<file path="src/rtl/adventure_pkg.sv">
// Shared definitions for the adventure game: room encoding, button indices
// and the room-to-room move table. The sword FSM and LED driver use the same package.
package adventure_pkg;

    localparam int NUM_ROOMS = 7;
    localparam int NUM_DIRS  = 4;

    // Bit positions of the direction buttons inside a 4-bit button vector.
    localparam int DIR_N = 0;
    localparam int DIR_S = 1;
    localparam int DIR_E = 2;
    localparam int DIR_W = 3;

    typedef enum logic [2:0] {
        CAVE,
        TUNNEL,
        RIVER,
        SWORD_STASH,
        DRAGON_DEN,
        VICTORY_VAULT,
        GRAVEYARD
    } room_t;

    // Result of looking up a single direction press in the map.
    typedef struct packed {
        logic  legal;
        room_t dest;
    } hop_t;

    // Map walk for one one-hot direction press. Rooms without an exit in
    // that direction, plus the den and terminal rooms, report illegal.
    function automatic hop_t room_hop(input room_t cur, input logic [NUM_DIRS-1:0] dir);
        hop_t h;
        h.legal = 1'b0;
        h.dest  = cur;
        case (cur)
            CAVE: begin
                if (dir[DIR_E]) begin h.legal = 1'b1; h.dest = TUNNEL; end
            end
            TUNNEL: begin
                if (dir[DIR_W])      begin h.legal = 1'b1; h.dest = CAVE;  end
                else if (dir[DIR_S]) begin h.legal = 1'b1; h.dest = RIVER; end
            end
            RIVER: begin
                if (dir[DIR_N])      begin h.legal = 1'b1; h.dest = TUNNEL;      end
                else if (dir[DIR_W]) begin h.legal = 1'b1; h.dest = SWORD_STASH; end
                else if (dir[DIR_E]) begin h.legal = 1'b1; h.dest = DRAGON_DEN;  end
            end
            SWORD_STASH: begin
                if (dir[DIR_E]) begin h.legal = 1'b1; h.dest = RIVER; end
            end
            default: begin
                h.legal = 1'b0;
            end
        endcase
        return h;
    endfunction

    // True when more than one bit of the vector is set.
    function automatic logic multi_hot(input logic [NUM_DIRS-1:0] vec);
        return |(vec & (vec - NUM_DIRS'(1)));
    endfunction

    // One-hot LED image of a room; bit order follows room_t.
    function automatic logic [NUM_ROOMS-1:0] room_onehot(input room_t r);
        return NUM_ROOMS'(1) << r;
    endfunction

endpackage

</file>
<file path="src/rtl/adventure_room_ctrl_press_detect.sv">
// Rising-edge detector for the four direction buttons. History resets to 1
// so a button held through reset needs a fresh press before it counts.
module press_detect
    import adventure_pkg::*;
(
    input  logic                clk,
    input  logic                reset,
    input  logic [NUM_DIRS-1:0] btn,
    output logic [NUM_DIRS-1:0] press,
    output logic                multi
);

    logic [NUM_DIRS-1:0] prev;
    logic [NUM_DIRS-1:0] rise;

    assign rise = btn & ~prev;

    // Register button history and the detected presses for the room logic.
    always_ff @(posedge clk or posedge reset) begin
        // NOTE: sequential state uses non-blocking assignments so every
        // register samples pre-edge values regardless of statement order.
        if (reset) begin
            prev  <= '1;
            press <= '0;
            multi <= 1'b0;
        end else begin
            prev  <= btn;
            press <= rise;
            multi <= multi_hot(rise);
        end
    end

endmodule

</file>
<file path="src/rtl/adventure_room_ctrl.sv">
// Room-sequencing controller: walks the map on direction presses, resolves
// the dragon encounter from the sword flag and counts legal moves.
module adventure_room_ctrl
    import adventure_pkg::*;
#(
    parameter int          MOVE_W     = 8,
    parameter int unsigned MOVE_LIMIT = 32
) (
    input  logic                 clk,
    input  logic                 reset,
    input  logic                 n,
    input  logic                 s,
    input  logic                 e,
    input  logic                 w,
    input  logic                 v,
    output logic [NUM_ROOMS-1:0] room,
    output logic                 sw,
    output logic                 win,
    output logic                 dead,
    output logic                 bump,
    output logic [MOVE_W-1:0]    moves
);

    logic [NUM_DIRS-1:0] btn;
    logic [NUM_DIRS-1:0] press;
    logic                multi;

    room_t               state;
    room_t               state_next;
    logic                bump_next;
    logic                advance;
    logic [MOVE_W-1:0]   moves_inc;
    logic                limit_hit;
    hop_t                hop;

    always_comb begin
        btn         = '0;
        btn[DIR_N]  = n;
        btn[DIR_S]  = s;
        btn[DIR_E]  = e;
        btn[DIR_W]  = w;
    end

    press_detect u_press_detect (
        .clk   (clk),
        .reset (reset),
        .btn   (btn),
        .press (press),
        .multi (multi)
    );

    // Saturating next count, and whether that count exhausts the move budget.
    assign moves_inc = (moves == '1) ? moves : moves + MOVE_W'(1);
    assign limit_hit = (MOVE_LIMIT != 0) && (32'(moves_inc) == MOVE_LIMIT);
    assign hop       = room_hop(state, press);

    // Next-room, bump and move-advance decision for the current press vector.
    always_comb begin
        // NOTE: every output of this block gets a default first, so no path
        // leaves a signal unassigned and no latch is inferred.
        state_next = state;
        bump_next  = 1'b0;
        advance    = 1'b0;
        case (state)
            DRAGON_DEN: begin
                state_next = v ? VICTORY_VAULT : GRAVEYARD;
            end
            VICTORY_VAULT, GRAVEYARD: begin
                state_next = state;
            end
            default: begin
                if (multi) begin
                    bump_next = 1'b1;
                end else if (press != '0) begin
                    if (hop.legal) begin
                        advance = 1'b1;
                        // The den is exempt so the encounter always resolves.
                        if (limit_hit && hop.dest != DRAGON_DEN) begin
                            state_next = GRAVEYARD;
                        end else begin
                            state_next = hop.dest;
                        end
                    end else begin
                        bump_next = 1'b1;
                    end
                end
            end
        endcase
    end

    // Room register, bump pulse and move counter.
    always_ff @(posedge clk or posedge reset) begin
        if (reset) begin
            state <= CAVE;
            bump  <= 1'b0;
            moves <= '0;
        end else begin
            state <= state_next;
            bump  <= bump_next;
            if (advance) begin
                moves <= moves_inc;
            end
        end
    end

    assign room = room_onehot(state);
    assign sw   = (state == SWORD_STASH);
    assign win  = (state == VICTORY_VAULT);
    assign dead = (state == GRAVEYARD);

endmodule

</file>
<file path="config.mk">
export PLATFORM = ihp-sg13g2
export DESIGN_NAME = adventure_room_ctrl
export DESIGN_NICKNAME = d
export VERILOG_FILES = /design/src/rtl/adventure_pkg.sv /design/src/rtl/adventure_room_ctrl_press_detect.sv /design/src/rtl/adventure_room_ctrl.sv
export SDC_FILE = /design/constraint.sdc
export NUM_CORES = 1
export LEC_CHECK = 0
export BUFFER_PORTS_ARGS = -buffer_cell sg13g2_buf_2
export CELL_PAD_IN_SITES_DETAIL_PLACEMENT = 1
export CELL_PAD_IN_SITES_GLOBAL_PLACEMENT = 1
export CORE_MARGIN = 20
export CORE_UTILIZATION = 38
export CTS_CLUSTER_DIAMETER = 40
export DETAILED_ROUTE_END_ITERATION = 7
export PLACE_DENSITY = 0.8
export RECOVER_POWER = 50
export SETUP_SLACK_MARGIN = 0.05
export SYNTH_ARGS = -nofsm -noshare
export SYNTH_HDL_FRONTEND = slang
export SYNTH_SLANG_ARGS = --single-unit
</file>
<file path="constraint.sdc">
create_clock -name clk -period 1.07 [get_ports clk]
set_clock_uncertainty 0.15 [all_clocks]
set_input_delay 0.2675 -clock clk [delete_from_list [all_inputs] [get_ports clk]]
set_output_delay 0.2675 -clock clk [all_outputs]
set_load 0.03 [all_outputs]
</file>
# --- Yosys cells after proc, flatten, opt, wreduce, memory -nomap -nowiden ---
# Index checks and enable logic that the tools add are counted.
totals:
  regBits: 21
  wordCells: 56
op_classes:
  n_shift: 1
  eq_ne: 10
  muxes: 24
  bitwise: 4
  add_sub_neg: 2
  n_reduce_logical: 9
ops:
  columns: ["cell", "count"]
  rows:
  - ["$mux 4", 7]
  - ["$mux 3", 4]
  - ["$pmux 3 s4", 1]
  - ["$eq 3x3->1 const B", 3]
  - ["$add 8x1->8 const B", 1]
  - ["$and 4x4->4", 2]
  - ["$eq 8x6->1 const B", 1]
  - ["$eq 8x8->1 const B", 1]
  - ["$mux 1", 8]
  - ["$mux 8", 1]
  - ["$shl 1x3->7 const A", 1]
  - ["$eq 3x2->1 const B", 2]
  - ["$pmux 3 s2", 1]
  - ["$not 4->4", 1]
  - ["$pmux 1 s4", 1]
  - ["$reduce_and 4->1", 1]
  - ["$reduce_bool 2->1", 2]
  - ["$reduce_bool 4->1", 1]
  - ["$reduce_or 4->1", 1]
  - ["$sub 4x1->4 const B", 1]
  - ["$eq 3x1->1 const B", 1]
  - ["$logic_not 3->1", 1]
  - ["$ne 3x3->1 const B", 1]
  - ["$reduce_or 3->1", 1]
  - ["5 further kinds", 5]

# --- Depth between registers and ports, before layout ---
# Gate-level depths: netlist of run 1.
logic_depth:
  depth_word: 11
  depth_mapped: 7
  depth_no_buf: 5

# --- Modules after synthesis ---
# From an unflattened synthesis of run 1, not the netlist that was laid out.
hier_totals:
  cells_unflattened: 120
  area_unflattened_um2: 1970.4
modules_own_cells:
  columns: ["mod", "cells_per_inst", "instances", "seq_area_each_um2", "area_per_inst_um2"]
  rows:
  - ["adventure_room_ctrl", 98, 1, 587.9, 1426.1]
  - ["press_detect", 22, 1, 440.9, 544.3]

# --- Least setup slack after synthesis of run 1 ---
# Ideal clock, no wire load.
synth_timing:
  kind: "register -> output"
  from: "register state[0]"
  to: "output room[5]"
  path_slack_ns: -0.286
  path_stages_with_launch: 5
  n_path_buf: 2
  arrival_ns: 0.939
  path_cell_list: "dfrbpq_1 -> buf_8 -> inv_1 -> nor3_1 -> buf_1"
synth_via:
  elab_chain_len: 1
synth_rtl:
  columns: ["element", "line_no", "text"]
  rows:
  - ["from (decl)", "adventure_room_ctrl.sv:28", "room_t state;"]
  - ["from (signal assigned)", "adventure_room_ctrl.sv:98", "state <= state_next;"]
  - ["$shl 1x3->7", "adventure_pkg.sv:66", "return NUM_ROOMS'(1) << r;"]
  - ["to (decl)", "adventure_room_ctrl.sv:16", "output logic [NUM_ROOMS-1:0] room,"]
# No other way between the ends.

# --- Worst setup path in the final report of run 1 ---
layout_timing:
  from: "register state[1]"
  to: "register moves[5]"
layout_via:
  elab_chain_len: 6
  elab_cells_between_ends: 13
  cone_classes: "eq/ne (6); mux (5); reduce/logical (2)"
layout_rtl:
  columns: ["element", "line_no", "text"]
  rows:
  - ["$eq 3x2->1, or another cell as far along", "adventure_pkg.sv:36", "case (cur)"]
  - ["$pmux 1 s4", "adventure_pkg.sv:36", null]
  - ["$mux 1", "adventure_room_ctrl.sv:75", "if (hop.legal) begin"]
  - ["$mux 1", "adventure_room_ctrl.sv:74", "end else if (press != '0) begin"]
  - ["$mux 1", "adventure_room_ctrl.sv:72", "if (multi) begin"]
  - ["$mux 1 (*)", "adventure_room_ctrl.sv:64", "case (state)"]
  - ["to (signal assigned)", "adventure_room_ctrl.sv:101", "moves <= moves_inc;"]
  - ["to (decl)", "adventure_room_ctrl.sv:21", "output logic [MOVE_W-1:0] moves"]
# Mark *: on every way between the ends. The rest lies on a longest branch, timed or not.
# A chain may end at the register's enable or synchronous reset.

==> impl_metrics.yaml, run 1 <==
floorplanning:
  ios: 26
  die_x_um: 111
  die_h_um: 111
  core_area_um2: 4800
  dieArea_um2: 12300
  rows: 18
  taps: 0
  initial_utilization_pct: 40.0
yosys:
  postSynthCellCount: 116
  synth_nets: 123
  seq_area_frac_synth_pct: 53.6
  yosys-top-cells-area: "dfrbpq_1 (54%), a21oi_1 (6.1%), inv_1 (3.4%)"
  synth_cell_types: 26
  netlist_top_cells_count: "dfrbpq_1 (21), a21oi_1 (13), inv_1 (12)"
  yosysTopAreaCellShare_pct: 53.6
  synth_top_area_cell: "dfrbpq_1"
  ys_seq_elements: 21
  ys_warn_count: 1
  synth.cell_area_um2: 1920
  syn_avg_cell_area_um2: 16.5
  synth.most_common_cell: "dfrbpq_1"
  ys.flop_type: "dfrbpq_1"
worst_setup_path:
  reg2reg_from: "state[1]"
  r2r_cells: 8
  rrSetupSlack_ns: -0.22
  cp.required_ns: 0.98
  r2r-end: "moves[5]"
  arrival_ns: 1.20
  crit_path_end_kind: "flip-flop"
  path_max_fanout: 8
  critPathKind: "flip-flop to flip-flop"
  cp-start-kind: "flip-flop"
  crit_end: "moves[5]"
  crit_start: "state[1]"
power:
  pwr_density_cell_nw_per_um2: 1320
  ir_worst_vdd_uv: 9600
  leakage_nw: 113
cells_and_area:
  synthToLayoutAreaGrowth_pct: 62.6
  layout.nets: 202
  antennaDiodeCount: 0
  regArea_um2: 1050
  drive_gt1_share_pct: 40.3
  fillers: 315
  multi_input_area_um2: 827
sta:
  fin_crit_ns: 1.29
  setup_violations: 22
  setup_slack_ns: -0.217
  worst_pin_slew_ns: 0.206
  hold_ws_ns: 0.0474
  rsz0062_at_grt: "yes"
  drv_fanout: 0
  fmax_mhz: 777
  fin_crit_sh_pct: 120
  slew-limit-headroom_pct: 91.8
  hold_viol: 0
  slew_viol_final: 0
cts:
  cts_tree: "built"
  clk_latency_ns: 0.19
  root_buffer: "buf_4"
  cts_max_level: 2
  clk_pin_slew_ns: 0.04
  cts_max_path_buffers: 2
  cts.sinks: 21
  numCtsBuffers: 5
routing:
  routed_via_density: 5.82
  num_vias: 1140
  first_pass_iters: 4
  drt_iter0_drc: 63
  top_layer_used: "Metal4"
  drc: 0
  route.metal4.wl_um: 147
  wl_metal2_um: 3220
  antenna_left: 0
  dr_wl_metal3_um: 1930
  routed_wirelength_um: 5300
  post_drt_wl_per_cell_um: 27.0
global_routing:
  grt_pass1_wl_um: 7490
  overflow: 0
  first_global_vias: 1132
  grt_max_degree: 9
  antenna_found_initial: 0
  track_usage_pct: 5.56
hold_path:
  hp-class: "input pin to flip-flop"
run:
  maxCapViolCount: 0
placed_design:
  gp_congestion: 0.486
  port_buffers: 25
  pre_cts_slack_ns: -0.133
  place_hpwl_um: 3140
outcome:
  violations: "negative setup slack"
  status: "finished with violations"
[kinds of logic (layout without fill, tap and decap cells)]
logic type	after synthesis	in the layout	synth area share, %
AOI/OAI and AO/OA	23	23	12.6
buffers and inverters	19	99	7.28
DFF	21	21	53.6
muxes	3	3	2.93
and+or+nand+nor	50	50	23.6
[area by class of cell]
type	instances	area share [%]
Timing Repair Buffer	79	34.5
Sequential cell	21	33.5
Multi-Input combinational cell	76	26.5
Inverter	12	2.56
Clock buffer	5	2.33
Clock inverter	3	0.523
[through the flow]
stage	cells	power (mW)	cell area [µm²]	utilization, %	TNS [ns]
after global placement	168	2.80	2480	51.7	-0.479
after global routing	196	4.30	3120	65.0	-4.99
after CTS	187	3.69	2910	60.7	-2.42
final	196	4.12	3120	65.0	-3.53
after floorplan	116	2.38	2060	-	-0.566
after detailed placement	168	2.86	2480	51.7	-1.06
[cells in the final DEF (no fill, tap or decap), drive strengths merged]
master   n
nand4    4
a22oi    2
nand2b   2
nor4     2
nor2     9
inv     15
a21oi   15
nor3     7
a21o     2
o21ai    2
and2     4
nand2    9
and4     1
buf     84
nor2b    2
and3     4
a221oi   2
dfrbpq  21
nand3    3
mux2     3
or2      3
[power by group]
part	switching [mW]	total, mW	internal, mW
sequential	0.108	1.46	1.36
combinational	1.03	2.29	1.27
clock	0.177	0.357	0.180
total	1.31	4.12	2.80
[how the worst min path moves through the flow]
stage                                 from                       to  slack (ns)  cells after the start
CTS                                      e   u_press_detect.prev[2]        0.03                      2
floorplan           u_press_detect.prev[3]  u_press_detect.press[3]        0.11                      1
finish                                   s   u_press_detect.prev[1]        0.05                      2
global placement    u_press_detect.prev[3]  u_press_detect.press[3]        0.12                      1
detailed placement  u_press_detect.prev[3]  u_press_detect.press[3]        0.12                      1
global route                             s   u_press_detect.prev[1]        0.03                      2
[critical path: stages (launching register included)]
cell,delay (ns)
dfrbpq_2,0.22
buf_8,0.08
nor3_2,0.04
o21ai_1,0.14
and3_2,0.20
buf_8,0.09
buf_1,0.07
a21oi_1,0.07
a21oi_1,0.09
[metal layers]
metal   vias to the layer above  global-route usage, %
Metal1                      571                      -
Metal2                      549                   16.2
Metal3                       20                   7.24
Metal4                        0                      0
Metal5                        -                      0
[flip-flops by register name (all words and copies together) (netlist names)]
register              cells
moves                     8
u_press_detect.press      4
u_press_detect.prev       4
state                     3
bump                      1
u_press_detect.multi      1
[what timing repair did]
| item | in CTS | in global routing |
|---|---|---|
| gates resized for setup | 40 | 23 |
| endpoints found under the setup margin | 26 | 29 |
| hold buffers | 0 | 0 |
| pin swaps | 22 | 14 |
| setup buffers | 14 | 11 |
| hold endpoints to repair | 0 | 0 |
Note: power is estimated with default switching activity, not from simulation.
==> run 2: changes to the inputs <==
- ABC_AREA: not set -> 1
==> run 2 against run 1 <==
  * The run still ends with negative setup slack unresolved
  * Cell count increased by 13%
  * Synthesized cell count grew 27%
  * Utilization fell by 7.3 points
  * Clock power up 5%
  * Largest power group unchanged
  * Via count rose by 9.5%
  * Clock-buffer cell count did not move
  * Total power down 14%
==> impl_metrics.yaml, run 2 <==
outcome:
  status: "finished with violations"
  violations: "negative setup slack"
sta:
  rsz0062_at_grt: "yes"
  slew_viol_final: 0
  fin_crit_sh_pct: 121
  drv_fanout: 0
  fin_crit_ns: 1.29
  setup_violations: 22
  hold_viol: 0
  setup_slack_ns: -0.221
  slew-limit-headroom_pct: 88.9
  fmax_mhz: 775
  worst_pin_slew_ns: 0.279
hold_path:
  hp-class: "input pin to flip-flop"
cells_and_area:
  final_cell_mix: "buf_1 (35), nand2_1 (27), inv_1 (22), buf_8 (18), dfrbpq_1 (17)"
  antennaDiodeCount: 0
  drive_gt1_share_pct: 32.6
  reg_top3: "moves: 8 flops, u_press_detect.press: 4 flops, u_press_detect.prev: 4 flops"
  fillers: 370
  largest_register_ff_count: 8
  top_register: "moves"
  synthToLayoutAreaGrowth_pct: 44.4
  final_core_util_pct: 57.7
  fin_area_um2: 3080
  layout_commonest_cell: "buf_1"
  layout.nets: 227
global_routing:
  antenna_found_initial: 0
  grt_max_degree: 9
  track_usage_pct: 5.94
  grt_pass1_wl_um: 8270
  overflow: 0
  first_global_vias: 1256
yosys:
  ys_seq_elements: 21
  synth.cell_area_um2: 2140
  syn_avg_cell_area_um2: 14.5
  yosys-top-cells-area: "dfrbpq_1 (48%), nand2_1 (11%), inv_1 (5.6%)"
  synth_nets: 154
  netlist_top_cells_count: "nand2_1 (31), inv_1 (22), dfrbpq_1 (21)"
  synth_top_area_cell: "dfrbpq_1"
  seq_area_frac_synth_pct: 48.2
  synth_cell_types: 26
  ys_warn_count: 1
  ys.flop_type: "dfrbpq_1"
  yosysTopAreaCellShare_pct: 48.2
  synth.most_common_cell: "nand2_1"
  postSynthCellCount: 147
floorplanning:
  ios: 26
  die_x_um: 115
  taps: 0
  initial_utilization_pct: 40.0
  die_h_um: 115
  rows: 19
  core_area_um2: 5340
  dieArea_um2: 13200
cts:
  cts.sinks: 21
  cts_tree: "built"
  clk_latency_ns: 0.20
  cts_max_path_buffers: 2
  clk_pin_slew_ns: 0.05
  root_buffer: "buf_4"
  cts_max_level: 2
  numCtsBuffers: 5
run:
  maxCapViolCount: 0
worst_setup_path:
  cp-start-kind: "flip-flop"
  slowest_delay_ns: 0.21
  arrival_ns: 0.87
  worstPathCellList: "buf_8 -> inv_8 -> buf_8 -> nor3_2 -> buf_8"
  crit_path_frequent_cell: "buf_8"
  cp_slowest_cell: "dfrbpq_2"
  critPathKind: "flip-flop to output pin"
  path_max_fanout: 4
  crit_path_end_kind: "output pin"
  cp.required_ns: 0.65
routing:
  routed_wirelength_um: 5680
  num_vias: 1248
  antenna_left: 0
  first_pass_iters: 4
  post_drt_wl_per_cell_um: 25.7
  drt_iter0_drc: 63
  drc: 0
  routed_via_density: 5.65
placed_design:
  port_buffers: 25
  placed_cell_area_um2: 2560
  gp_congestion: 0.483
  pre_cts_slack_ns: -0.0573
  place_hpwl_um: 3820
power:
  p_total_mw: 3.53
  pwr_density_cell_nw_per_um2: 1140
  ir_worst_vdd_uv: 8110
  leakage_nw: 142
-- run 2: cell count changes after synthesis, sizes merged, moves of 5 or more --
cell and change:
nand2 +25, nor2 +7, nand3 +5, o21ai +7, a21oi -12, inv +11
-- run 2: critical path: cells and delay by family (launching register included) --
kind | cells | cell delay [ns]
buffers and inverters | 4 | 0.31
DFF | 1 | 0.21
and+or+nand+nor | 1 | 0.16
-- run 2: power by group --
part           total (mW)  switching, mW  internal, mW
sequential           1.39          0.102          1.29
clock               0.375          0.194         0.181
combinational        1.76          0.888         0.869
total                3.53           1.18          2.34
-- run 2: what timing repair did --
action | in CTS | in global routing
pin swaps | 3 | 3
hold endpoints to repair | 0 | 0
setup buffers | 15 | 3
endpoints found under the setup margin | 24 | 26
hold buffers | 0 | 0
resized for setup | 26 | 25
-- run 2: cells by family (layout without fill, tap and decap cells) --
kind of cell,Yosys count,count (layout),synth area share [%]
AND/OR/NAND/NOR,79,79,31.2
buffers and inverters,28,102,10.7
flip-flops,21,21,48.2
AO/OA/AOI/OAI,17,17,8.32
XOR/XNOR,1,1,0.680
multiplexers,1,1,0.935
-- run 2: layout make-up --
class | instances | area, µm² | share of cell area (%)
clock buffer | 5 | 72.6 | 2.35
clock inverter | 3 | 16.3 | 0.529
inverter | 23 | 161 | 5.24
multi-input combinational | 98 | 940 | 30.5
sequential | 21 | 1040 | 33.6
timing repair buffer | 71 | 858 | 27.8
-- run 2: per-layer routing --
layer	track usage (%)	vias to the layer above	routed length [µm]
Metal5	0	-	0
Metal4	0	0	110
Metal3	8.00	14	2140
Metal2	16.9	602	3430
Metal1	-	632	-
-- run 2: final timing paths --
path / start / to / slack, ns / depth (start not counted)
max: state[2] / dead / -0.22 / 5
min: n / u_press_detect.prev[0] / 0.05 / 2
max reg2reg: state[1] / moves[1] / -0.20 / 8
min reg2reg: u_press_detect.prev[0] / u_press_detect.press[0] / 0.14 / 2
max in group asynchronous: reset / state[1] / 0.21 / 3
min in group asynchronous: reset / moves[7] / 0.24 / 2
-- run 2: metrics by stage --
stage / hold slack, ns / TNS [ns] / std cells
after floorplan: 0.105 / -1.73 / 147
after global placement: 0.120 / -0.0127 / 196
after detailed placement: 0.132 / -0.292 / 196
after CTS: 0.0329 / -2.63 / 218
after global routing: 0.0452 / -4.79 / 221
final: 0.0464 / -3.33 / 221
==> run 3: changes to the inputs <==
- PLACE_DENSITY: 0.8 -> 0.81
- SYNTH_HIERARCHICAL: not set -> 1
==> run 3 against run 2 <==
  * The run still ends with negative setup slack unresolved
  * Wire length rose by 17%
  * Cell count grew 5.9%
  * Synthesized cell count is 0.68% lower
  * Critical path type is now flip-flop to flip-flop
  * Highest routed layer unchanged
==> impl_metrics.yaml, run 3 <==
yosys:
  synth_top_area_cell: "dfrbpq_1"
  yosysTopAreaCellShare_pct: 49.6
  postSynthCellCount: 146
  ys_seq_elements: 21
  synth_xor_xnor_area_share_pct: 1.40
  yosys-top-cells-area: "dfrbpq_1 (50%), nand2_1 (9.4%), nor2_1 (5.9%)"
  netlist_top_cells_count: "nand2_1 (27), dfrbpq_1 (21), inv_1 (21)"
  synth_compound_area_share_pct: 4.98
  ys_warn_count: 4
  ys.flop_type: "dfrbpq_1"
  syn_avg_cell_area_um2: 14.2
  muxShareOfSynthArea_pct: 0
  synth_nets: 153
  synth_cell_types: 23
  seq_area_frac_synth_pct: 49.6
  synth.cell_area_um2: 2080
  synth_comb_area_leader: "simple AND/OR/NAND/NOR gates"
  synthSimpleGateAreaFrac_pct: 34.0
  synth.most_common_cell: "nand2_1"
cts:
  cts_tree: "built"
  clk_latency_ns: 0.20
  root_buffer: "buf_4"
  clk_pin_slew_ns: 0.05
  cts.sinks: 21
  numCtsBuffers: 5
  cts_max_level: 2
  cts_max_path_buffers: 2
worst_setup_path:
  crit_path_frequent_cell: "nand2_1"
  crit_path_end_kind: "flip-flop"
  slowest_delay_ns: 0.21
  arrival_ns: 1.24
  worstPathCellList: "buf_1 -> nor3_2 -> nand2_2 -> nand3_1 -> nand2_2 -> buf_8 -> nand2_1 -> nand2_1 -> nand2_1"
  cp.required_ns: 1.01
  path_max_fanout: 4
  cp-start-kind: "flip-flop"
  cp_slowest_cell: "dfrbpq_2"
  critPathKind: "flip-flop to flip-flop"
power:
  p_total_mw: 4.28
  internal_power_mw: 2.81
  swShare_pct: 34.4
  ir_worst_vdd_uv: 11300
  p_clk_share_pct: 8.9
  power.switching_mw: 1.47
  leakage_nw: 107
  power_frac_comb_pct: 57.0
  pwr_density_cell_nw_per_um2: 1280
  seq_power_share_pct: 34.0
outcome:
  status: "finished with violations"
  violations: "negative setup slack"
placed_design:
  place_hpwl_um: 3590
  gp_congestion: 0.488
  port_buffers: 25
  dp.cells: 201
sta:
  fin_setup_tns_ns: -3.92
  slew_viol_final: 0
  setup_slack_ns: -0.233
  fin_crit_sh_pct: 122
  worst_pin_slew_ns: 0.216
  rsz0062_at_grt: "yes"
  drv_fanout: 0
  hold_ws_ns: 0.0348
  fin_crit_ns: 1.30
  hold_viol: 0
  setup_violations: 22
  slew-limit-headroom_pct: 91.4
  fmax_mhz: 768
floorplanning:
  die_x_um: 114
  taps: 0
  initial_utilization_pct: 41.5
  core_area_um2: 5000
  dieArea_um2: 13000
  die_h_um: 114
  ios: 26
  rows: 18
routing:
  post_drt_wl_per_cell_um: 28.5
  drt_iter0_drc: 100
  drc: 0
  num_vias: 1356
  routed_via_density: 5.79
  routed_wirelength_um: 6680
  antenna_left: 0
  dr_wl_metal3_um: 2490
  route.metal4.wl_um: 309
  wl_metal2_um: 3880
  first_pass_iters: 4
  top_layer_used: "Metal4"
cells_and_area:
  top_register: "moves"
  reg_top3: "moves: 8 flops, u_press_detect/press: 4 flops, u_press_detect/prev: 4 flops"
  final_cell_mix: "buf_1 (40), nand2_1 (24), buf_8 (24), inv_1 (22)"
  synthToLayoutAreaGrowth_pct: 60.9
  final_cells: 234
  drive_gt1_share_pct: 38.0
  final_core_util_pct: 66.8
  layout_commonest_cell: "buf_1"
  antennaDiodeCount: 0
  largest_register_ff_count: 8
  layout.nets: 240
global_routing:
  first_global_vias: 1287
  grt_max_degree: 9
  antenna_found_initial: 0
  overflow: 0
  track_usage_pct: 6.43
  grt_pass1_wl_um: 8730
run:
  maxCapViolCount: 0
hold_path:
  hp-class: "input pin to flip-flop"
run 3: cell types whose count changed after synthesis, moves of 2 or more:
cell | before | now
nand3_1 | 8 | 10
nand2b_1 | 5 | 3
nor2_1 | 13 | 17
o21ai_1 | 9 | 5
nand2_1 | 31 | 27
nand2_2 | 3 | 7
a21oi_1 | 2 | 4
a221oi_1 | 2 | 0
nor3_1 | 9 | 5
inv_2 | 0 | 2
nor2b_1 | 3 | 7
run 3: area by class of cell:
type	count	area, µm²
inverter	24	151
sequential	21	1040
timing repair buffer	85	1150
multi-input combinational	96	905
clock buffer	5	72.6
clock inverter	3	16.3
fill	342	1660
run 3: critical path, delay by kind of cell, from the launching register on:
kind	cells	cell delay, ns
buffers and inverters	2	0.20
flip-flops	1	0.21
AND/OR/NAND/NOR	7	0.63
run 3: routing by layer:
metal   GRT usage [%]  up-vias
Metal5              0        -
Metal4              0        0
Metal3           8.84       61
Metal2           18.0      654
Metal1              -      641
run 3: cell families after synthesis:
kind of cell           after synthesis
flip-flops                          21
XOR/XNOR                             2
AO/OA/AOI/OAI                       11
buffers and inverters               29
AND/OR/NAND/NOR                     83
run 3: repair_timing:
item                                    4_1_cts  5_1_grt
pin swaps                                     8       14
setup buffers                                12       13
gates resized for setup                      48       38
hold buffers                                  0        0
endpoints found under the setup margin       26       28
run 3: power groups by stage:
stage	clock network, mW	logic, mW	registers, mW
2_1_floorplan	0	0.741	1.54
3_3_place_gp	0	1.30	1.40
3_5_place_dp	0	1.35	1.41
4_1_cts	0.383	1.85	1.42
5_1_grt	0.425	2.59	1.46
6_report	0.382	2.44	1.46
run 3: final timing paths:
kind | from | to | slack (ns) | depth (start not counted)
setup / recovery | state[0] | state[1] | -0.23 | 9
hold reg to reg | u_press_detect/prev[3] | u_press_detect/press[3] | 0.15 | 2
setup reg to reg | state[0] | state[1] | -0.23 | 9
max in group asynchronous | reset | moves[4] | 0.28 | 3
min in group asynchronous | reset | u_press_detect/prev[1] | 0.21 | 2
hold / removal | e | u_press_detect/prev[2] | 0.03 | 2
run 3: per-stage QoR:
stage               cell area (µm²)  setup WS (ns)
floorplan                      2100         -0.219
detailed placement             2530         -0.109
global placement               2530        -0.0398
finish                         3340         -0.233
CTS                            3000         -0.157
global route                   3340         -0.265
